--- src/rtl/egress_drain_arbiter_pkg.sv ---
// ----------------------------------------------------------------------------
// egress_drain_arbiter_pkg
//   Shared definitions for the egress drain arbiter:
//   - state_t      : FSM encoding (IDLE / ACTIVE / FLUSH)
//   - DATA_W_DEFAULT : default FIFO word width
//   - SRC_D0/SRC_D1  : source tag values carried with every buffered word
//   - rr_pick()      : round-robin choice when both sources are eligible
// ----------------------------------------------------------------------------
package egress_drain_arbiter_pkg;

    typedef enum logic [1:0] {
        ST_IDLE   = 2'd0,
        ST_ACTIVE = 2'd1,
        ST_FLUSH  = 2'd2
    } state_t;

    localparam int DATA_W_DEFAULT = 6;

    localparam logic SRC_D0 = 1'b0;
    localparam logic SRC_D1 = 1'b1;

    // Both sources eligible: grant the one that did not win last time.
    function automatic logic rr_pick(input logic last_grant);
        return (last_grant == SRC_D1) ? SRC_D0 : SRC_D1;
    endfunction

endpackage

--- src/rtl/egress_skid_fifo.sv ---
// ----------------------------------------------------------------------------
// egress_skid_fifo
//   Small synchronous FIFO holding tagged words ({src, data}) between the
//   pop-latency register and the output handshake.
// Ports:
//   clk, reset   clock, asynchronous active-low reset (clears pointers/count)
//   push, din    write a word (caller never pushes when full unless popping)
//   pop          remove the head word (caller never pops when empty)
//   dout         head word, valid while !empty
//   count        number of stored words (0..DEPTH)
//   empty, full  status flags
// ----------------------------------------------------------------------------
module egress_skid_fifo #(
    parameter int WIDTH = 7,
    parameter int DEPTH = 2
) (
    input  logic                       clk,
    input  logic                       reset,
    input  logic                       push,
    input  logic                       pop,
    input  logic [WIDTH-1:0]           din,
    output logic [WIDTH-1:0]           dout,
    output logic [$clog2(DEPTH):0]     count,
    output logic                       empty,
    output logic                       full
);

    localparam int AW = $clog2(DEPTH);

    logic [WIDTH-1:0] mem [DEPTH];
    logic [AW-1:0]    wr_ptr;
    logic [AW-1:0]    rd_ptr;

    assign dout  = mem[rd_ptr];
    assign empty = (count == '0);
    assign full  = (count == (AW+1)'(DEPTH));

    // Storage carries no reset; only pointers and count define contents.
    always_ff @(posedge clk) begin
        if (push) begin
            mem[wr_ptr] <= din;
        end
    end

    // DEPTH is a power of two, so pointers wrap naturally.
    always_ff @(posedge clk or negedge reset) begin
        if (!reset) begin
            wr_ptr <= '0;
            rd_ptr <= '0;
            count  <= '0;
        end else begin
            if (push) begin
                wr_ptr <= wr_ptr + AW'(1);
            end
            if (pop) begin
                rd_ptr <= rd_ptr + AW'(1);
            end
            case ({push, pop})
                2'b10:   count <= count + (AW+1)'(1);
                2'b01:   count <= count - (AW+1)'(1);
                default: count <= count;
            endcase
        end
    end

endmodule

--- src/rtl/egress_drain_arbiter.sv ---
// ----------------------------------------------------------------------------
// egress_drain_arbiter
//   Pops destination FIFOs D0 and D1 with round-robin arbitration and merges
//   their words into one tagged valid/ready stream.
// Ports:
//   clk, reset                  clock, asynchronous active-low reset
//   enable                      allow pops (ACTIVE state)
//   flush_req                   pulse: drain D0/D1 completely, ignoring almost_empty
//   data_out0/1                 FIFO read data, valid the cycle after pop
//   almost_empty_d0/1, empty_d0/1  FIFO status
//   pop_D0/pop_D1               pop strobes (combinational, same cycle as decision)
//   out_data, out_src, out_valid, out_ready  merged output stream
//   cnt_d0/cnt_d1               words delivered per source (wrap)
//   idle_out                    IDLE, buffer empty, nothing in flight
//   flush_done                  pulse on FLUSH -> IDLE
// ----------------------------------------------------------------------------
module egress_drain_arbiter
    import egress_drain_arbiter_pkg::*;
#(
    parameter int DATA_W    = DATA_W_DEFAULT,
    parameter int BUF_DEPTH = 2,
    parameter int CNT_W     = 8
) (
    input  logic              clk,
    input  logic              reset,
    input  logic              enable,
    input  logic              flush_req,
    input  logic [DATA_W-1:0] data_out0,
    input  logic [DATA_W-1:0] data_out1,
    input  logic              almost_empty_d0,
    input  logic              almost_empty_d1,
    input  logic              empty_d0,
    input  logic              empty_d1,
    output logic              pop_D0,
    output logic              pop_D1,
    output logic [DATA_W-1:0] out_data,
    output logic              out_src,
    output logic              out_valid,
    input  logic              out_ready,
    output logic [CNT_W-1:0]  cnt_d0,
    output logic [CNT_W-1:0]  cnt_d1,
    output logic              idle_out,
    output logic              flush_done
);

    localparam int CW = $clog2(BUF_DEPTH) + 1;

    state_t            state_q;
    state_t            state_d;
    logic              last_grant_q;
    logic              infl_vld_q;
    logic              infl_src_q;
    logic [CNT_W-1:0]  cnt_d0_q;
    logic [CNT_W-1:0]  cnt_d1_q;

    logic              buf_push;
    logic              buf_pop;
    logic [DATA_W:0]   buf_din;
    logic [DATA_W:0]   buf_dout;
    logic [CW-1:0]     buf_count;
    logic              buf_empty;
    logic              buf_full;

    logic              handshake;
    logic [CW:0]       occupancy;
    logic              space;
    logic              elig0;
    logic              elig1;
    logic              grant_any;
    logic              grant_src;

    // ------------------------------------------------------------------
    // Output buffer
    // ------------------------------------------------------------------
    egress_skid_fifo #(
        .WIDTH (DATA_W + 1),
        .DEPTH (BUF_DEPTH)
    ) u_buf (
        .clk   (clk),
        .reset (reset),
        .push  (buf_push),
        .pop   (buf_pop),
        .din   (buf_din),
        .dout  (buf_dout),
        .count (buf_count),
        .empty (buf_empty),
        .full  (buf_full)
    );

    assign handshake = !buf_empty && out_ready;
    assign buf_pop   = handshake;

    // The word popped last cycle is on data_outX now; capture it with its tag.
    // The space check at pop time guarantees room, the full guard is a backstop.
    assign buf_din  = {infl_src_q, (infl_src_q == SRC_D1) ? data_out1 : data_out0};
    assign buf_push = infl_vld_q && (!buf_full || handshake);

    assign out_valid = !buf_empty;
    assign out_data  = out_valid ? buf_dout[DATA_W-1:0] : '0;
    assign out_src   = out_valid && buf_dout[DATA_W];

    assign cnt_d0   = cnt_d0_q;
    assign cnt_d1   = cnt_d1_q;
    assign idle_out = (state_q == ST_IDLE) && buf_empty && !infl_vld_q;

    // ------------------------------------------------------------------
    // Arbitration
    // ------------------------------------------------------------------
    always_comb begin
        // Words that will occupy the buffer once the in-flight word lands and
        // this cycle's output handshake retires the head. A new pop is only
        // allowed if its word is guaranteed a slot.
        occupancy = {1'b0, buf_count} + (CW+1)'(infl_vld_q) - (CW+1)'(handshake);
        space     = (occupancy < (CW+1)'(BUF_DEPTH));

        elig0 = 1'b0;
        elig1 = 1'b0;
        case (state_q)
            ST_ACTIVE: begin
                elig0 = enable && !almost_empty_d0;
                elig1 = enable && !almost_empty_d1;
            end
            ST_FLUSH: begin
                elig0 = !empty_d0;
                elig1 = !empty_d1;
            end
            default: begin
                elig0 = 1'b0;
                elig1 = 1'b0;
            end
        endcase

        grant_any = space && (elig0 || elig1);
        if (elig0 && elig1) begin
            grant_src = rr_pick(last_grant_q);
        end else begin
            grant_src = elig1 ? SRC_D1 : SRC_D0;
        end
    end

    assign pop_D0 = grant_any && (grant_src == SRC_D0);
    assign pop_D1 = grant_any && (grant_src == SRC_D1);

    // ------------------------------------------------------------------
    // FSM next state
    // ------------------------------------------------------------------
    always_comb begin
        state_d    = state_q;
        flush_done = 1'b0;
        case (state_q)
            ST_IDLE: begin
                if (flush_req) begin
                    state_d = ST_FLUSH;
                end else if (enable) begin
                    state_d = ST_ACTIVE;
                end
            end
            ST_ACTIVE: begin
                if (flush_req) begin
                    state_d = ST_FLUSH;
                end else if (!enable) begin
                    state_d = ST_IDLE;
                end
            end
            ST_FLUSH: begin
                if (empty_d0 && empty_d1 && !infl_vld_q && buf_empty) begin
                    state_d    = ST_IDLE;
                    flush_done = 1'b1;
                end
            end
            default: begin
                state_d = ST_IDLE;
            end
        endcase
    end

    // ------------------------------------------------------------------
    // State, grant history, in-flight tracking, delivery counters
    // ------------------------------------------------------------------
    always_ff @(posedge clk or negedge reset) begin
        if (!reset) begin
            state_q      <= ST_IDLE;
            last_grant_q <= SRC_D1;
            infl_vld_q   <= 1'b0;
            infl_src_q   <= SRC_D0;
            cnt_d0_q     <= '0;
            cnt_d1_q     <= '0;
        end else begin
            state_q    <= state_d;
            infl_vld_q <= grant_any;
            if (grant_any) begin
                infl_src_q   <= grant_src;
                last_grant_q <= grant_src;
            end
            if (handshake) begin
                if (buf_dout[DATA_W] == SRC_D1) begin
                    cnt_d1_q <= cnt_d1_q + CNT_W'(1);
                end else begin
                    cnt_d0_q <= cnt_d0_q + CNT_W'(1);
                end
            end
        end
    end

endmodule

--- config.mk ---
export PLATFORM = asap7
export DESIGN_NAME = egress_drain_arbiter
export DESIGN_NICKNAME = d
export VERILOG_FILES = /design/src/rtl/egress_drain_arbiter_pkg.sv /design/src/rtl/egress_skid_fifo.sv /design/src/rtl/egress_drain_arbiter.sv
export SDC_FILE = /design/constraint.sdc
export NUM_CORES = 1
export LEC_CHECK = 0
export ABC_AREA = 1
export BUFFER_PORTS_ARGS = -buffer_cell BUFx2_ASAP7_75t_R
export CAP_MARGIN = 20
export CORE_MARGIN = 1
export CORE_UTILIZATION = 40
export CORNER = TC
export CTS_CLUSTER_SIZE = 30
export DETAILED_ROUTE_END_ITERATION = 16
export HOLD_SLACK_MARGIN = 5.0
export SLEW_MARGIN = 15
export SYNTH_ARGS = -nofsm -noshare
export SYNTH_HDL_FRONTEND = slang
export SYNTH_SLANG_ARGS = --single-unit
--- constraint.sdc ---
# times in ps, capacitances in fF
create_clock -name clk -period 665 [get_ports clk]
set_input_delay 33.25 -clock clk [delete_from_list [all_inputs] [get_ports clk]]
set_output_delay 33.25 -clock clk [all_outputs]
set_load 1 [all_outputs]
==> impl_metrics.toml <==
[status]
status = "complete, no violations"

[finish]
fin_nets = 314
area_growth_pct = 21.8
finish.utilization_pct = 50.0
fin_cells = 358
diodes = 0
drive_gt1_share_pct = 30.6

[die]
die_area_um2 = 117
die_x_um = 10.8
fp-row-count = 32
io_pins = 49
floorplan.initialDensity_pct = 41.0
core_um2 = 75.6
dieHeight_um = 10.8

[clock_network]
clk_latency_ps = 53
cts-root-buf = "BUFx2"
holdBufCountCts = 2
cts.htree.levels = 2
cts-buffers-inserted = 5
clock_sinks = 39
cts.path.max_buffers = 2
cts_tree = "done"
path_clk_slew_ps = 32
cts_resized = 0
cts_setup_buffers = 0

[logic_synthesis]
synth_top_area_share_pct = 30.6
synth_cells = 215
synth-seq-cells = 39
seq_area_frac_synth_pct = 43.7
yosys-top-cells-area = "DFFASRHQNx1, DFFHQNx1, NAND2x1"
yosys.cell_types.count = 25
ys_warn_count = 1
syn_area_um2 = 31.0
synth_top_area_cell = "DFFASRHQNx1"
avgSynthCellArea_um2 = 0.144

[routing]
m3_length_um = 222
drt_iter0_drc = 48
vias_per_cell = 5.45
antenna_left = 0
wl_m2_um = 195
wire_per_inst_um = 1.34
first_pass_iters = 3
wl_m4_um = 40
drc = 0
vias = 1950
wl_um = 480

[critical_path]
end_kind = "primary output"
startpoint = "state_q[1]"
crit_path_cell_trace = "INVx1 > NAND2x1 > OAI22x1 > NAND2x1 > NAND3x1 > INVx1 > BUFx2"
crit_fanout = 5
critPathLaunchType = "register"
r2r_cells = 6
slowest_delay_ps = 79
crit_slowest_cell = "DFFASRHQNx1"
arrival_ps = 293
rrSetupSlack_ps = 373
rr_endpoint = "cnt_d0[6]"
endpoint = "pop_D1"
worstReg2RegStart = "u_buf.rd_ptr"
worstPathRequired_ps = 632
crit_type = "reg -> out"

[timing]
fin_skew_ps = 6.00
post-route-period-util_pct = 49.1
fin_setup_tns_ps = 0
drv_slew = 0
setup_viol = 0
min_period_ps = 327
tightest_slew_ps = 147
hold_violations = 0
grt_setup_unrepaired = "no"
max_slew_margin_pct = 54.1
max_freq_ghz = 3.06

[placed_design]
port-buffer-count = 48
hpwl_um = 390
place_congestion = 0.526
dp.cells = 348

[flow_run]
maxCapViolCount = 0

[global_routing]
track_usage_pct = 5.49
grt_pass1_wl_um = 823
grt_overflow = 0
grt_pass1_vias = 1924
grt_max_degree = 26

[pwr]
ir_drop_uv = 1900
p_per_area_nw_per_um2 = 10300
leakage_nw = 25.8

[worst_hold_path]
hold_class = "in -> async"
-- layer usage --
metal | up-vias | global-route usage (%) | part of all wire, %
M5 | 0 | 2.07 | 4.6
M4 | 29 | 2.39 | 8.3
M2 | 1045 | 12.5 | 41
M1 | 806 | - | -
M6 | 0 | 0 | 0
M3 | 70 | 10.1 | 46
M7 | - | 0 | 0
-- Yosys cell counts (all sizes together) --
cell type / count
AOI21: 13
OR3: 2
TIEHI: 1
XOR2: 16
NOR3: 3
AO21: 15
INV: 35
OAI21: 20
OAI22: 3
NOR2: 18
DFFHQN: 14
AND4: 3
AND3: 3
AND2: 7
BUF: 3
NAND2: 31
DFFASRHQN: 25
NAND3: 3
-- cell type report --
cell class / count / area [um^2]
Tap cell: 64 / 1.87
Fill cell: 442 / 37.8
Clock buffer: 8 / 0.758
Inverter: 35 / 1.71
Multi-Input combinational cell: 137 / 15.1
Sequential cell: 39 / 13.6
Timing Repair Buffer: 50 / 3.65
Tie cell: 25 / 1.09
-- sequential cells by signal, summed over array words and instances (netlist names) --
| register | flops |
|---|---|
| cnt_d0 | 8 |
| state_q | 2 |
| u_buf.rd_ptr | 1 |
| infl_src_q | 1 |
| u_buf.mem | 14 |
| u_buf.wr_ptr | 1 |
| infl_vld_q | 1 |
| cnt_d1 | 8 |
| u_buf.count | 2 |
| last_grant_q | 1 |
-- stage by stage --
stage	cell area [um^2]	setup slack (ps)	hold slack, ps	total power [mW]
2_1_floorplan	32.1	429	6.58	0.316
3_3_place_gp	36.9	382	51.6	0.352
3_5_place_dp	36.9	377	51.8	0.354
4_1_cts	37.8	335	6.72	0.392
5_1_grt	37.8	323	6.92	0.405
6_report	37.8	338	6.48	0.388
-- worst max-delay path, delay by kind of cell, from the launching register on --
family	cells	cell delay (ps)
flops	1	79
simple gates	3	70
buf+inv	3	62
compound gates	1	29
-- layout by cell type, fill, tap and decap left out, drive strengths merged --
master	instances
AND2	7
AND3	3
AND4	3
AO21	15
AOI21	13
BUF	58
DFFASRHQN	25
DFFHQN	14
INV	35
NAND2	31
NAND3	3
NOR2	18
NOR3	3
OAI21	20
OAI22	3
OR3	2
TIEHI	25
XOR2	16
-- where the power goes --
group / leakage (nW) / switching [mW] / internal [mW]
Sequential: 7.55 / 0.0359 / 0.118
Clock: 0.853 / 0.0219 / 0.0181
Combinational: 17.4 / 0.103 / 0.0902
Total: 25.8 / 0.161 / 0.227
-- worst min-delay path by stage --
stage	cells past startpoint	slack, ps	endpoint	start
after floorplan	0	7	last_grant_q	reset
after global placement	1	52	u_buf.mem[0][1]	u_buf.mem[0][1]
after detailed placement	1	52	u_buf.mem[1][0]	u_buf.mem[1][0]
after CTS	2	7	cnt_d0[7]	reset
after global routing	2	7	state_q[0]	reset
final	2	6	state_q[0]	reset
-- cells by family (layout without fill, tap and decap cells) --
group	after synthesis	in the layout	synth area share, %
simple gates	70	70	22.4
compound gates	51	51	18.1
flops	39	39	43.7
buf+inv	38	93	7.29
xor+xnor	16	16	8.32
other cells	1	25	0.141
No activity file was read; power rests on OpenSTA's default activity.
